Note: the PDK is modified. The flow below ran on ASAP7 with modified .lib files, in which the cells' delays, pin capacitances and power were randomly rescaled. The results are therefore not those of the original ASAP7. The other PDK files (.lef, .gds, wire RC) are unchanged.

--- config.mk ---
export PLATFORM = asap7
export DESIGN_NAME = frame_sequencer
export DESIGN_NICKNAME = d
export VERILOG_FILES = /design/src/rtl/frame_sequencer.sv
export SDC_FILE = /design/constraint.sdc
export NUM_CORES = 1
export LEC_CHECK = 0
export BC_NLDM_LIB_FILES = /design/modified/asap7sc7p5t_AO_RVT_FF_nldm_211120.lib /design/modified/asap7sc7p5t_INVBUF_RVT_FF_nldm_220122.lib /design/modified/asap7sc7p5t_OA_RVT_FF_nldm_211120.lib /design/modified/asap7sc7p5t_SIMPLE_RVT_FF_nldm_211120.lib /design/modified/asap7sc7p5t_SEQ_RVT_FF_nldm_220123.lib
export BUFFER_PORTS_ARGS = -buffer_cell BUFx2_ASAP7_75t_R
export CAP_MARGIN = 20
export CORE_AREA = 1 1 7 13
export CORNER = BC
export CTS_CLUSTER_SIZE = 30
export DETAILED_ROUTE_END_ITERATION = 6
export DIE_AREA = 0 0 8 14
export PLACE_DENSITY = 0.73
export SETUP_SLACK_MARGIN = 40.0
export SLEW_MARGIN = 10
export SYNTH_ARGS = -nofsm -noshare
export SYNTH_HDL_FRONTEND = slang
export SYNTH_SLANG_ARGS = --single-unit
export TNS_END_PERCENT = 5
--- constraint.sdc ---
# times in ps, capacitances in fF
create_clock -name clk -period 360 [get_ports clk]
set_input_delay 36 -clock clk [delete_from_list [all_inputs] [get_ports clk]]
set_output_delay 36 -clock clk [all_outputs]
set_load 5 [all_outputs]
--- src/rtl/frame_sequencer.sv ---
// ---------------------------------------------------------------------------
// frame_sequencer
//
// Purpose:
//   Streams one frame of ROW x COL pixels from an upstream valid/ready port
//   to a registered downstream valid/ready port. Each outgoing pixel carries
//   its column/row position and start-of-frame / end-of-line / end-of-frame
//   markers. A frame is launched by a single-cycle start request. When the
//   last pixel has been accepted downstream, frame_done pulses for one cycle.
//
// Optional feature (macro LINE_GAP_EN):
//   When defined, H_GAP idle cycles (s_ready held low) are inserted after
//   every line except the last one. When undefined, lines stream back to
//   back and H_GAP is unused.
//
// Parameters:
//   DATA_WIDTH  pixel width in bits
//   ROW         lines per frame   (2..1024)
//   COL         pixels per line   (2..1024)
//   H_GAP       idle cycles between lines (1..255), LINE_GAP_EN only
//
// Ports:
//   clk, rst              rising-edge clock, synchronous active-high reset
//   start                 frame start request (ignored while busy)
//   busy                  high from frame start until frame_done
//   frame_done            one-cycle pulse as the last pixel leaves
//   s_valid/s_ready/s_data  upstream pixel handshake
//   m_valid/m_ready/m_data  downstream registered pixel handshake
//   m_col, m_row          position of m_data
//   m_sof, m_eol, m_eof   first pixel, last column, last pixel markers
// ---------------------------------------------------------------------------
module frame_sequencer #(
  parameter int DATA_WIDTH = 8,
  parameter int ROW        = 480,
  parameter int COL        = 640,
  parameter int H_GAP      = 16
) (
  input  logic                  clk,
  input  logic                  rst,
  input  logic                  start,
  output logic                  busy,
  output logic                  frame_done,
  input  logic                  s_valid,
  output logic                  s_ready,
  input  logic [DATA_WIDTH-1:0] s_data,
  output logic                  m_valid,
  input  logic                  m_ready,
  output logic [DATA_WIDTH-1:0] m_data,
  output logic [9:0]            m_col,
  output logic [9:0]            m_row,
  output logic                  m_sof,
  output logic                  m_eol,
  output logic                  m_eof
);

  localparam logic [9:0] LastCol = 10'(COL - 1);
  localparam logic [9:0] LastRow = 10'(ROW - 1);

  typedef enum logic [1:0] {
    IDLE,
    ACTIVE,
    GAP,
    DRAIN
  } state_t;

  state_t state_q, state_d;

  logic [9:0] col_q, col_d;
  logic [9:0] row_q, row_d;

  logic                  mValid_q;
  logic [DATA_WIDTH-1:0] mData_q;
  logic [9:0]            mCol_q;
  logic [9:0]            mRow_q;
  logic                  mSof_q;
  logic                  mEol_q;
  logic                  mEof_q;

  logic xfer;
  logic atLastCol;
  logic atLastRow;

`ifdef LINE_GAP_EN
  logic [7:0] gap_q, gap_d;
`else
  logic unusedHGap;
  assign unusedHGap = |H_GAP;
`endif

  assign atLastCol = (col_q == LastCol);
  assign atLastRow = (row_q == LastRow);

  // Status and upstream ready are decoded straight from the state so that
  // a downstream pop frees the output register in the same cycle.
  always_comb begin
    busy       = (state_q != IDLE);
    s_ready    = (state_q == ACTIVE) && (!mValid_q || m_ready);
    frame_done = (state_q == DRAIN) && mValid_q && m_ready;
  end

  assign xfer = s_ready && s_valid;

  // Next-state and position counter logic. The row counter saturates at the
  // last row; counters are re-zeroed whenever a new frame is launched.
  always_comb begin
    state_d = state_q;
    col_d   = col_q;
    row_d   = row_q;
`ifdef LINE_GAP_EN
    gap_d   = gap_q;
`endif
    case (state_q)
      IDLE: begin
        if (start) begin
          state_d = ACTIVE;
          col_d   = '0;
          row_d   = '0;
        end
      end
      ACTIVE: begin
        if (xfer) begin
          if (atLastCol) begin
            col_d = '0;
            if (!atLastRow) begin
              row_d = row_q + 10'd1;
            end
          end else begin
            col_d = col_q + 10'd1;
          end
          if (atLastCol && atLastRow) begin
            state_d = DRAIN;
          end
`ifdef LINE_GAP_EN
          else if (atLastCol) begin
            // Loaded with H_GAP-1 so GAP lasts exactly H_GAP cycles.
            state_d = GAP;
            gap_d   = 8'(H_GAP - 1);
          end
`endif
        end
      end
      GAP: begin
`ifdef LINE_GAP_EN
        if (gap_q == 8'd0) begin
          state_d = ACTIVE;
        end else begin
          gap_d = gap_q - 8'd1;
        end
`else
        state_d = ACTIVE;
`endif
      end
      DRAIN: begin
        if (mValid_q && m_ready) begin
          state_d = IDLE;
        end
      end
      default: begin
        state_d = IDLE;
      end
    endcase
  end

  // State and counter registers.
  always_ff @(posedge clk) begin
    if (rst) begin
      state_q <= IDLE;
      col_q   <= '0;
      row_q   <= '0;
    end else begin
      state_q <= state_d;
      col_q   <= col_d;
      row_q   <= row_d;
    end
  end

`ifdef LINE_GAP_EN
  // Inter-line idle down-counter.
  always_ff @(posedge clk) begin
    if (rst) begin
      gap_q <= '0;
    end else begin
      gap_q <= gap_d;
    end
  end
`endif

  // Output register: loads on every upstream transfer, otherwise holds its
  // contents and only drops valid once the downstream side has taken it.
  always_ff @(posedge clk) begin
    if (rst) begin
      mValid_q <= 1'b0;
      mData_q  <= '0;
      mCol_q   <= '0;
      mRow_q   <= '0;
      mSof_q   <= 1'b0;
      mEol_q   <= 1'b0;
      mEof_q   <= 1'b0;
    end else if (xfer) begin
      mValid_q <= 1'b1;
      mData_q  <= s_data;
      mCol_q   <= col_q;
      mRow_q   <= row_q;
      mSof_q   <= (col_q == 10'd0) && (row_q == 10'd0);
      mEol_q   <= atLastCol;
      mEof_q   <= atLastCol && atLastRow;
    end else if (m_ready) begin
      mValid_q <= 1'b0;
    end
  end

  assign m_valid = mValid_q;
  assign m_data  = mData_q;
  assign m_col   = mCol_q;
  assign m_row   = mRow_q;
  assign m_sof   = mSof_q;
  assign m_eol   = mEol_q;
  assign m_eof   = mEof_q;

endmodule

--- asap7_excerpts/config.mk ---
# Some lines of asap7/config.mk
# The design's config.mk overrides what is set with ?=.
export DONT_USE_CELLS          = *x1p*_ASAP7* *xp*_ASAP7*
export DONT_USE_CELLS          += SDF* ICG*
export MIN_ROUTING_LAYER       ?= M2
export MIN_CLK_ROUTING_LAYER   ?= M4
export MAX_ROUTING_LAYER       ?= M7
--- asap7_excerpts/tech.lef ---
# Some lines of asap7/lef/asap7_tech_1x_201209.lef
LAYER M2
  TYPE ROUTING ;
  DIRECTION HORIZONTAL ;
  WIDTH 0.018 ;
  PITCH 0.045 0.036 ;
END M2
LAYER M3
  TYPE ROUTING ;
  DIRECTION VERTICAL ;
  PITCH 0.036 ;
  WIDTH 0.018 ;
END M3
LAYER M4
  TYPE ROUTING ;
  DIRECTION HORIZONTAL ;
  PITCH 0.048 ;
  WIDTH 0.024 ;
END M4
LAYER M5
  TYPE ROUTING ;
  DIRECTION VERTICAL ;
  PITCH 0.048 ;
  WIDTH 0.024 ;
END M5
LAYER M6
  TYPE ROUTING ;
  DIRECTION HORIZONTAL ;
  PITCH 0.064 ;
  WIDTH 0.032 ;
END M6
LAYER M7
  TYPE ROUTING ;
  DIRECTION VERTICAL ;
  PITCH 0.064 ;
  WIDTH 0.032 ;
  TYPE ROUTING ;
  DIRECTION VERTICAL ;
END M7
# Some lines of asap7/lef/asap7sc7p5t_28_R_1x_220121a.lef
SITE asap7sc7p5t
  CLASS CORE ;
  SIZE 0.054 BY 0.270 ;
END asap7sc7p5t
--- asap7_excerpts/setRC.tcl ---
# Some lines of asap7/setRC.tcl
# Resistance in kohm and capacitance in fF, per um of wire. Final timing uses extracted values instead.
set_layer_rc -layer M2 -resistance 4.62311E-02 -capacitance 1.84542E-01
set_layer_rc -layer M3 -resistance 3.63251E-02 -capacitance 1.53955E-01
set_layer_rc -layer M4 -resistance 2.03083E-02 -capacitance 1.89434E-01
set_layer_rc -layer M5 -resistance 1.93005E-02 -capacitance 1.71593E-01
set_layer_rc -layer M6 -resistance 1.18619E-02 -capacitance 1.76146E-01
set_layer_rc -layer M7 -resistance 1.25311E-02 -capacitance 1.47030E-01
set_wire_rc -signal -resistance 3.23151E-02 -capacitance 1.73323E-01
set_wire_rc -clock -resistance 5.13971E-02 -capacitance 1.44549E-01
--- asap7_excerpts/modified/cells.lib ---
/* modified .lib: these are not the original PDK's values */
/* Excerpt of the modified library that the flow read. It holds, for a selection of cell families,
   the type with the most total area after synthesis. It also covers part of the worst setup path
   after layout. Some of that path's arcs have their delay table, with only the index points near
   the path's slews and loads. The other tables are samples, cut to their first index points. All
   files have the units and conditions of the first. Everything else is left out. */
/* /design/modified/asap7sc7p5t_AO_RVT_FF_nldm_211120.lib (modified) */
library (asap7sc7p5t_AO_RVT_FF_nldm_211120) {
  delay_model : table_lookup;
  capacitive_load_unit (1,ff);
  leakage_power_unit : "1pW";
  time_unit : "1ps";
  voltage_unit : "1V";
  input_threshold_pct_fall : 50;
  input_threshold_pct_rise : 50;
  nom_voltage : 0.77;
  output_threshold_pct_fall : 50;
  output_threshold_pct_rise : 50;
  slew_lower_threshold_pct_fall : 10;
  slew_lower_threshold_pct_rise : 10;
  slew_upper_threshold_pct_fall : 90;
  slew_upper_threshold_pct_rise : 90;
  lu_table_template (delay_template_7x7_x1) {
    variable_1 : input_net_transition;
    variable_2 : total_output_net_capacitance;
  }
  cell (AO21x1_ASAP7_75t_R) {
    area : 0.08748;
    leakage_power () {
      value : 135.325;
    }
    pin (Y) {
      direction : output;
      function : "(A1 * A2) + (B)";
      max_capacitance : 46.08;
      timing () {
        related_pin : "A1";
        timing_sense : positive_unate;
        timing_type : combinational;
        cell_rise (delay_template_7x7_x1) {
          index_1 ("5, 10");
          index_2 ("0.72, 1.44, 2.88");
          values ( \
            "12.5516, 14.8671, 19.0145", \
            "13.4453, 15.7646, 19.9065" \
          );
        }
      }
    }
    pin (A1) {
      direction : input;
      capacitance : 0.613808;
    }
    pin (A2) {
      direction : input;
      capacitance : 0.627831;
    }
    pin (B) {
      direction : input;
      capacitance : 0.628118;
    }
  }
}
/* /design/modified/asap7sc7p5t_INVBUF_RVT_FF_nldm_220122.lib (modified) */
library (asap7sc7p5t_INVBUF_RVT_FF_nldm_211120) {
  lu_table_template (delay_template_7x7_x1) {
    variable_1 : input_net_transition;
    variable_2 : total_output_net_capacitance;
  }
  cell (BUFx2_ASAP7_75t_R) {
    area : 0.0729;
    leakage_power () {
      value : 116.551;
    }
    pin (Y) {
      direction : output;
      function : "A";
      max_capacitance : 92.16;
    }
    pin (A) {
      direction : input;
      capacitance : 0.605894;
    }
  }
  cell (BUFx3_ASAP7_75t_R) {
    area : 0.08748;
    pin (Y) {
      direction : output;
      function : "A";
      max_capacitance : 92.16;
      timing () {
        related_pin : "A";
        timing_sense : positive_unate;
        timing_type : combinational;
        cell_rise (delay_template_7x7_x1) {
          index_1 ("80, 160, 320");
          index_2 ("5.76, 11.52, 23.04");
          values ( \
            "22.8064, 27.0541, 35.1937", \
            "27.6946, 31.9324, 40.017", \
            "33.3344, 37.9334, 46.1086" \
          );
        }
      }
    }
    pin (A) {
      direction : input;
      capacitance : 0.728189;
    }
  }
  cell (INVx1_ASAP7_75t_R) {
    area : 0.04374;
    leakage_power () {
      value : 39.4656;
    }
    pin (Y) {
      direction : output;
      function : "!A";
      max_capacitance : 46.08;
    }
    pin (A) {
      direction : input;
      capacitance : 0.670042;
    }
  }
  cell (INVx2_ASAP7_75t_R) {
    area : 0.05832;
    pin (Y) {
      direction : output;
      function : "!A";
      max_capacitance : 92.16;
      timing () {
        related_pin : "A";
        timing_sense : negative_unate;
        timing_type : combinational;
        cell_rise (delay_template_7x7_x1) {
          index_1 ("40, 80");
          index_2 ("5.76, 11.52");
          values ( \
            "21.7949, 31.2537", \
            "29.2861, 42.0832" \
          );
        }
      }
    }
    pin (A) {
      direction : input;
      capacitance : 1.29404;
    }
  }
}
/* /design/modified/asap7sc7p5t_OA_RVT_FF_nldm_211120.lib (modified) */
library (asap7sc7p5t_OA_RVT_FF_nldm_211120) {
  lu_table_template (delay_template_7x7_x1) {
    variable_1 : input_net_transition;
    variable_2 : total_output_net_capacitance;
  }
  power_lut_template (power_template_7x7_x1) {
    variable_1 : input_transition_time;
    variable_2 : total_output_net_capacitance;
  }
  cell (OA211x2_ASAP7_75t_R) {
    area : 0.11664;
    leakage_power () {
      value : 129.647;
    }
    pin (Y) {
      direction : output;
      function : "(A1 * B * C) + (A2 * B * C)";
      max_capacitance : 92.16;
      timing () {
        related_pin : "A2";
        timing_sense : positive_unate;
        timing_type : combinational;
        cell_rise (delay_template_7x7_x1) {
          index_1 ("40, 80");
          index_2 ("1.44, 2.88, 5.76");
          values ( \
            "22.774, 25.221, 29.281", \
            "27.4024, 29.8798, 33.8973" \
          );
        }
      }
      internal_power () {
        related_pin : "C";
        when : "(!A1 * A2 * B)";
        rise_power (power_template_7x7_x1) {
          index_1 ("5, 10, 20");
          index_2 ("1.44, 2.88, 5.76");
          values ( \
            "0.312014, 0.32017, 0.332725", \
            "0.30912, 0.317001, 0.329663", \
            "0.305529, 0.312186, 0.316069" \
          );
        }
      }
    }
    pin (A1) {
      direction : input;
      capacitance : 0.573636;
    }
    pin (A2) {
      direction : input;
      capacitance : 0.604644;
    }
    pin (B) {
      direction : input;
      capacitance : 0.463238;
    }
    pin (C) {
      direction : input;
      capacitance : 0.474097;
    }
  }
}
/* /design/modified/asap7sc7p5t_SIMPLE_RVT_FF_nldm_211120.lib (modified) */
library (asap7sc7p5t_SIMPLE_RVT_FF_nldm_250407) {
  lu_table_template (delay_template_7x7) {
    variable_1 : input_net_transition;
    variable_2 : total_output_net_capacitance;
  }
  power_lut_template (power_template_7x7) {
    variable_1 : input_transition_time;
    variable_2 : total_output_net_capacitance;
  }
  cell (AND3x1_ASAP7_75t_R) {
    area : 0.08748;
    cell_leakage_power : 125.096;
    leakage_power () {
      value : 125.096;
    }
    pin (Y) {
      direction : output;
      function : "(A * B * C)";
      max_capacitance : 46.08;
    }
    pin (A) {
      direction : input;
      capacitance : 0.738254;
    }
    pin (B) {
      direction : input;
      capacitance : 0.692065;
    }
    pin (C) {
      direction : input;
      capacitance : 0.729321;
    }
  }
  cell (AND4x1_ASAP7_75t_R) {
    area : 0.10206;
    pin (Y) {
      direction : output;
      function : "(A * B * C * D)";
      max_capacitance : 46.08;
      timing () {
        related_pin : "A";
        timing_sense : positive_unate;
        timing_type : combinational;
        cell_rise (delay_template_7x7) {
          index_1 ("20, 40, 80");
          index_2 ("23.04, 46.08");
          values ( \
            "55.0876, 94.3482", \
            "57.8217, 97.0717", \
            "61.6377, 100.913" \
          );
        }
      }
    }
    pin (A) {
      direction : input;
      capacitance : 0.743077;
    }
    pin (B) {
      direction : input;
      capacitance : 0.693661;
    }
    pin (C) {
      direction : input;
      capacitance : 0.691685;
    }
    pin (D) {
      direction : input;
      capacitance : 0.711963;
    }
  }
  cell (NAND2x1_ASAP7_75t_R) {
    area : 0.08748;
    cell_leakage_power : 89.818;
    leakage_power () {
      value : 89.818;
    }
    pin (Y) {
      direction : output;
      function : "(!A) + (!B)";
      max_capacitance : 46.08;
      timing () {
        related_pin : "A";
        timing_sense : negative_unate;
        timing_type : combinational;
        cell_rise (delay_template_7x7) {
          index_1 ("5, 10, 20");
          index_2 ("0.72, 1.44, 2.88");
          values ( \
            "4.73051, 5.95189, 8.32607", \
            "5.73033, 6.959, 9.34935", \
            "7.49952, 8.96145, 11.446" \
          );
        }
      }
      internal_power () {
        related_pin : "B";
        rise_power (power_template_7x7) {
          index_1 ("5, 10, 20");
          index_2 ("0.72, 1.44");
          values ( \
            "0.227913, 0.249183", \
            "0.20787, 0.226324", \
            "0.200784, 0.211824" \
          );
        }
      }
    }
    pin (A) {
      direction : input;
      capacitance : 1.04661;
    }
    pin (B) {
      direction : input;
      capacitance : 1.04813;
    }
  }
  cell (NOR2x1_ASAP7_75t_R) {
    area : 0.08748;
    cell_leakage_power : 101.379;
    leakage_power () {
      value : 101.379;
    }
    pin (Y) {
      direction : output;
      function : "(!A * !B)";
      max_capacitance : 46.08;
      timing () {
        related_pin : "A";
        timing_sense : negative_unate;
        timing_type : combinational;
        cell_rise (delay_template_7x7) {
          index_1 ("5, 10");
          index_2 ("0.72, 1.44, 2.88");
          values ( \
            "5.90341, 7.54702, 10.7617", \
            "6.96379, 8.65986, 11.8906" \
          );
        }
      }
    }
    pin (A) {
      direction : input;
      capacitance : 1.00228;
    }
    pin (B) {
      direction : input;
      capacitance : 1.01585;
    }
  }
  cell (OR2x2_ASAP7_75t_R) {
    area : 0.08748;
    cell_leakage_power : 132.431;
    leakage_power () {
      value : 132.431;
    }
    pin (Y) {
      direction : output;
      function : "(A) + (B)";
      max_capacitance : 92.16;
      timing () {
        related_pin : "A";
        timing_sense : positive_unate;
        timing_type : combinational;
        cell_rise (delay_template_7x7) {
          index_1 ("5, 10");
          index_2 ("1.44, 2.88");
          values ( \
            "10.8556, 12.6456", \
            "12.0417, 13.8271" \
          );
        }
      }
    }
    pin (A) {
      direction : input;
      capacitance : 0.545413;
    }
    pin (B) {
      direction : input;
      capacitance : 0.54344;
    }
  }
  cell (XNOR2x2_ASAP7_75t_R) {
    area : 0.16038;
    cell_leakage_power : 293.293;
    leakage_power () {
      value : 293.293;
    }
    pin (Y) {
      direction : output;
      function : "(A * B) + (!A * !B)";
      max_capacitance : 92.16;
      timing () {
        related_pin : "A";
        timing_sense : non_unate;
        timing_type : combinational;
        cell_rise (delay_template_7x7) {
          index_1 ("5, 10");
          index_2 ("1.44, 2.88, 5.76");
          values ( \
            "14.3074, 15.8719, 18.6807", \
            "15.1046, 16.6728, 19.4788" \
          );
        }
      }
    }
    pin (A) {
      direction : input;
      capacitance : 1.09306;
    }
    pin (B) {
      direction : input;
      capacitance : 1.02448;
    }
  }
}
/* /design/modified/asap7sc7p5t_SEQ_RVT_FF_nldm_220123.lib (modified) */
library (asap7sc7p5t_SEQ_RVT_FF_nldm_220123) {
  lu_table_template (delay_template_7x7) {
    variable_1 : input_net_transition;
    variable_2 : total_output_net_capacitance;
  }
  power_lut_template (passive_power_template_7x1) {
    variable_1 : input_transition_time;
  }
  cell (DFFHQNx1_ASAP7_75t_R) {
    area : 0.2916;
    leakage_power () {
      value : 180.838;
    }
    pin (QN) {
      direction : output;
      function : "IQN";
      max_capacitance : 46.08;
      timing () {
        related_pin : "CLK";
        timing_sense : non_unate;
        timing_type : rising_edge;
        cell_fall (delay_template_7x7) {
          index_1 ("10, 20");
          index_2 ("2.88, 5.76, 11.52");
          values ( \
            "38.7855, 46.7586, 60.0452", \
            "41.2244, 49.2001, 62.514" \
          );
        }
      }
    }
    pin (CLK) {
      direction : input;
      capacitance : 0.54289;
      internal_power () {
        when : "(!D * !QN)";
        fall_power (passive_power_template_7x1) {
          index_1 ("5, 10, 20");
          values ( \
            "1.09491, 1.08607, 1.0782" \
          );
        }
      }
    }
    pin (D) {
      direction : input;
      capacitance : 0.646204;
    }
    ff (IQN,IQNN) {
      clocked_on : "CLK";
      next_state : "!D";
    }
  }
}
# results with the modified .lib
Word-level counts from Yosys, hierarchy flattened
Index checks and enable logic that the tools add are counted.
- output and inout port bits: 35
- flip-flop bits (word level): 54
- input bits: 13
- $add $sub $neg: 2
- equality and inequality tests: 11
- muxes and demuxes: 15
- reductions and logical operators: 18
- operators by type and width (operator ; count):
    2-to-1 mux 10 bit ; 6
    case mux 10 bit (2 select lines) ; 2
    adder 10 x 1 -> 10 bit, second input constant ; 2
    zero test 10 bit ; 2
    equality test 10 bit, second input constant ; 1
    equality test 10 x 9 -> 1 bit, second input constant ; 1
    2-to-1 mux 2 bit ; 4
    != test 2 bit, second input constant ; 4
    case mux 2 bit (4 select lines) ; 1
    logical AND 1 bit ; 7
    nonzero test 2 bit ; 3
    AND reduction 5 bit ; 1
    equality test 2 bit, second input constant ; 2
    != test 2 x 1 -> 1 bit, second input constant ; 2
    AND reduction 4 bit ; 1
    AND reduction 3 bit ; 1
    equality test 2 x 1 -> 1 bit, second input constant ; 1
    zero test 2 bit ; 1
    2-to-1 mux 1 bit ; 2
    zero test 1 bit ; 1
    logical OR 1 bit ; 1

Logic depth before layout (Yosys ltp)
- word-level depth: 6
- depth in mapped cells: 7
- depth with buffers taken out: 5

Worst setup path before layout
Ideal clock, no wire load.
- path type: reg-to-reg
- start point: register col_q[0]
- end point: register row_q[6]
- period minus slack after synthesis: 172.9 ps
- cell stages (with the launch flop): 7
- path buffers: 1
- data arrival time: 163.6 ps
- slack: 187.1 ps
- path through: DFFHQNx1 > OR3x1 > OR4x1 > BUFx6f > OA21x2 > OR3x1 > AO33x2
- cells in the longest elaborated chain, start to end: 3
- RTL lines (item ; RTL line ; source):
    from (decl) ; 68 ; logic [9:0] col_q, col_d;
    from (signal assigned) ; 172 ; col_q <= col_d;
    equality test 10 bit ; 90 ; assign atLastCol = (col_q == LastCol);
    != test 2 bit (no source line) ; - ;
    AND reduction 5 bit (no source line) ; - ;
    to (signal assigned) ; 173 ; row_q <= row_d;
    to (decl) ; 69 ; logic [9:0] row_q, row_d;
No other way between the ends.
A chain may end at the register's enable or synchronous reset.

Worst setup path in the final report
- start point: register state_q[0]
- end point: register mSof_q, in the netlist m_sof
- cells in the longest elaborated chain, start to end: 3
- RTL lines (item ; RTL line ; source):
    from (decl) ; 66 ; state_t state_q, state_d;
    from (signal assigned) ; 171 ; state_q <= state_d;
    equality test 2 x 1 -> 1 bit ; 97 ; s_ready = (state_q == ACTIVE) && (!mValid_q || m_ready);
    logical AND 1 bit ; 97 ;
    logical AND 1 bit ; 101 ; assign xfer = s_ready && s_valid;
    to (signal assigned) ; 204 ; mSof_q <= (col_q == 10'd0) && (row_q == 10'd0);
    to (decl) ; 75 ; logic mSof_q;
No other way between the ends.

Cells and area after synthesis, for the excerpt's cell types
- cells by type (cell type ; count ; area (µm²)):
    DFFHQNx1 ; 54 ; 15.746
    OA211x2 ; 33 ; 3.849
    NAND2x1 ; 33 ; 2.887
    INVx1 ; 51 ; 2.231
    AND3x1 ; 14 ; 1.225
    OR2x2 ; 13 ; 1.137
    BUFx2 ; 15 ; 1.094
    AO21x1 ; 9 ; 0.787
    NOR2x1 ; 8 ; 0.700
    AND4x1 ; 5 ; 0.510
    XNOR2x2 ; 2 ; 0.321
    BUFx3 ; 1 ; 0.087
    INVx2 ; 1 ; 0.058
    other types (16) ; 57 ; 6.692
    total ; 296 ; 37.325

Cell delays on the worst setup path of the routed design
With extracted wires. A load is pins plus wire; the timer also models wire resistance, so a delay can differ from the table's value at that load.
- path type: reg-to-reg
- launch clock arrival: 35.4 ps
- arcs (cell type ; pins ; edge in and out ; input wire delay (ps) ; slew at the input (ps) ; output load (fF) ; arc delay (ps)):
    DFFHQNx1 ; CLK -> QN ; rise -> fall ; 0.0 ; 18.4 ; 6.78 ; 51.0
    INVx2 ; A -> Y ; fall -> rise ; 0.4 ; 40.1 ; 6.32 ; 22.6
    AND4x1 ; A -> Y ; rise -> rise ; 0.5 ; 29.1 ; 29.61 ; 63.1
    BUFx3 ; A -> Y ; rise -> rise ; 7.5 ; 127.8 ; 17.34 ; 30.8
    OA211x2 ; A2 -> Y ; rise -> rise ; 7.6 ; 40.7 ; 0.85 ; 21.8
- data arrival time: 240.8 ps
- required time: 390.6 ps
- slack: 149.8 ps

# results with the modified .lib
==> impl_metrics.ini <==
[die]
design.core.area_um2 = 70.6
dieWidth_um = 8
start_util = 0.529
rows = 44
fp.dieH_um = 14
ioPinCount = 48
dieArea_um2 = 112

[worst_setup_path]
cp.required_ps = 391
endpoint_kind = flip-flop
cp-start-kind = flip-flop
critPathArrivalTime_ps = 241
worst-setup-path-type = reg -> reg
cp_max_fo = 33

[sta]
timing.slew.headroom = 0.599
worst_slew_pin_slew_ps = 128
setup_ws_ps = 150
fin_crit_sh = 0.584
finalSetupTns_ps = 0
fin_crit_ps = 210
setup_viol = 0
hold_viol = 0
skew_ps = 2.95
max_freq_mhz = 4760
final_max_slew_viol_count = 0
rsz0062_at_grt = no

[run_status]
status = finished, final reports clean

[synth]
synth_nets = 309
yosysWarnings = 1
syn-instance-count = 296
synth_cell_type_count = 29
synth-seq-area-share = 0.422
ys_top_cells_by_count = DFFHQNx1, INVx1, NAND2x1, OA211x2, BUFx2
synth_ff_type = DFFHQNx1
yosysTopAreaCell = DFFHQNx1
yosys_register_bits = 54
avgSynthCellArea_um2 = 0.126
async_flop_share = 0
synthesis.area_um2 = 37.3
synthTopCellsByArea = DFFHQNx1, OA211x2, NAND2x1
synth_top_cell_area_share = 0.422
yosysMostFrequentCell = DFFHQNx1

[grt]
grt_busiest_layer = M3
grt_pass1_vias = 2458
m2_usage = 0.146
use_m3 = 0.161
grt_pass1_wl_mm = 1.08
grt_overflow = 0
grtUsagem4 = 0.0239
grt_max_degree = 40
track_usage = 0.0741

[clock_network]
cts_tree = done
cts_buffer_depth = 2
cts_root_buf = BUFx4
cts_hold_buffers = 0
htree_levels = 2
cts_resized = 0
cts_buffers = 5
cts_setup_buffers = 0
cts.sinks = 54
clk_latency_ps = 36
path_clk_slew_ps = 20

[power]
p_leak_nw = 35.4
finalPower_uw = 621
powerDensity_nw_per_um2 = 14400
ir_worst_vdd_uv = 2900

[routing]
route.m4.wl_um = 51
drtAntennaViolNets = 0
wl_um = 652
first_iter_violations = 72
wl_per_cell_um = 1.54
m3_length_um = 335
vias_per_cell = 6.07
firstDrtPassIters = 3
via_count = 2574
drcViolationCount = 0
drt-m2-wl_um = 238

[placed_design]
numPortBuffers = 47
dp_hpwl_um = 492
place.gp.congestion = 0.539
place_ws_ps = 154
place_area_um2 = 42.2

[layout]
drive_gt1_frac = 0.378
final_area_um2 = 43.0
syn_to_final_growth_pct = 15.2
multi_input_area_um2 = 18.0
seq_area_um2 = 15.7
fin_nets = 348
antenna_cells = 0
fillers = 419

[job]
cap_viol_max_count = 0

[hold_path]
hold_path_class = in -> reg
[report_power, final]
| part | internal (mW) | leakage, nW | switching (mW) |
|---|---|---|---|
| logic | 0.0484 | 23.9 | 0.0574 |
| registers | 0.362 | 10.6 | 0.00596 |
| clock network | 0.0700 | 0.842 | 0.0770 |
| total | 0.481 | 35.4 | 0.140 |
[placed cells by master (no fill, tap or decap)]
| master | instances |
|---|---|
| OR5x1 | 4 |
| AO21x1 | 9 |
| OA31x2 | 1 |
| AND3x1 | 14 |
| DFFHQNx1 | 54 |
| XOR2x2 | 1 |
| INVx5 | 1 |
| AOI221x1 | 1 |
| AOI21x1 | 3 |
| BUFx2 | 47 |
| BUFx3 | 2 |
| AO33x2 | 3 |
| OR3x1 | 13 |
| AOI211x1 | 1 |
| INVx1 | 51 |
| NAND2x1 | 33 |
| OR4x1 | 6 |
| OA211x2 | 33 |
| BUFx4 | 5 |
| INVx2 | 1 |
| AND2x2 | 7 |
| AND4x1 | 5 |
| BUFx4f | 2 |
| XNOR2x2 | 2 |
| AO31x2 | 3 |
| NOR3x1 | 1 |
| OA21x2 | 6 |
| NOR2x1 | 8 |
| AND5x1 | 2 |
| OR2x2 | 13 |
| OAI21x1 | 4 |
[metal layers]
metal	vias up	part of all wire
M2	1341	0.37
M4	32	0.078
M5	0	0.041
M3	124	0.51
M1	1077	-
M7	-	0
M6	0	0
[stage by stage]
stage / std cells / hold WS, ps / utilization
floorplan: 296 / 39.4 / -
global placement: 416 / 41.1 / 0.598
detailed placement: 416 / 41.3 / 0.598
CTS: 424 / 15.5 / 0.610
global route: 424 / 14.5 / 0.610
finish: 424 / 14.5 / 0.610
[sequential cells by signal, indices dropped and copies added (netlist names)]
| name | cells |
|---|---|
| m_col | 10 |
| m_data | 8 |
| m_sof | 1 |
| m_eol | 1 |
| m_row | 10 |
| state_q | 2 |
| m_valid | 1 |
| row_q | 10 |
| col_q | 10 |
| m_eof | 1 |
[final cells by class]
class	instances	area share
clock buffers	7	0.0173
inverters	52	0.0532
repair buffers	49	0.0837
clock inverters	1	0.00237
multi-input cells	173	0.418
well taps	88	0.0597
flip-flops and latches	54	0.366
[cell families after synthesis]
logic type / after synthesis / share of synthesized area
and+or+nand+nor: 106 / 0.259
buffers and inverters: 69 / 0.0969
AOI/OAI and AO/OA: 64 / 0.209
DFF: 54 / 0.422
xor gates and xnor gates: 3 / 0.0129
[worst max-delay path, cell delays in order (launching register included)]
cell,delay (ps)
DFFHQNx1,51
INVx2,23
AND4x1,63
BUFx3,31
OA211x2,22
[worst paths after layout]
kind	start	cells after the start	endpoint	slack [ps]
max	state_q[0]	4	m_sof	150
min	rst	2	row_q[0]	15
max reg2reg	state_q[0]	4	m_sof	150
min reg2reg	col_q[4]	2	col_q[4]	42
(Power assumes the default switching activity.)
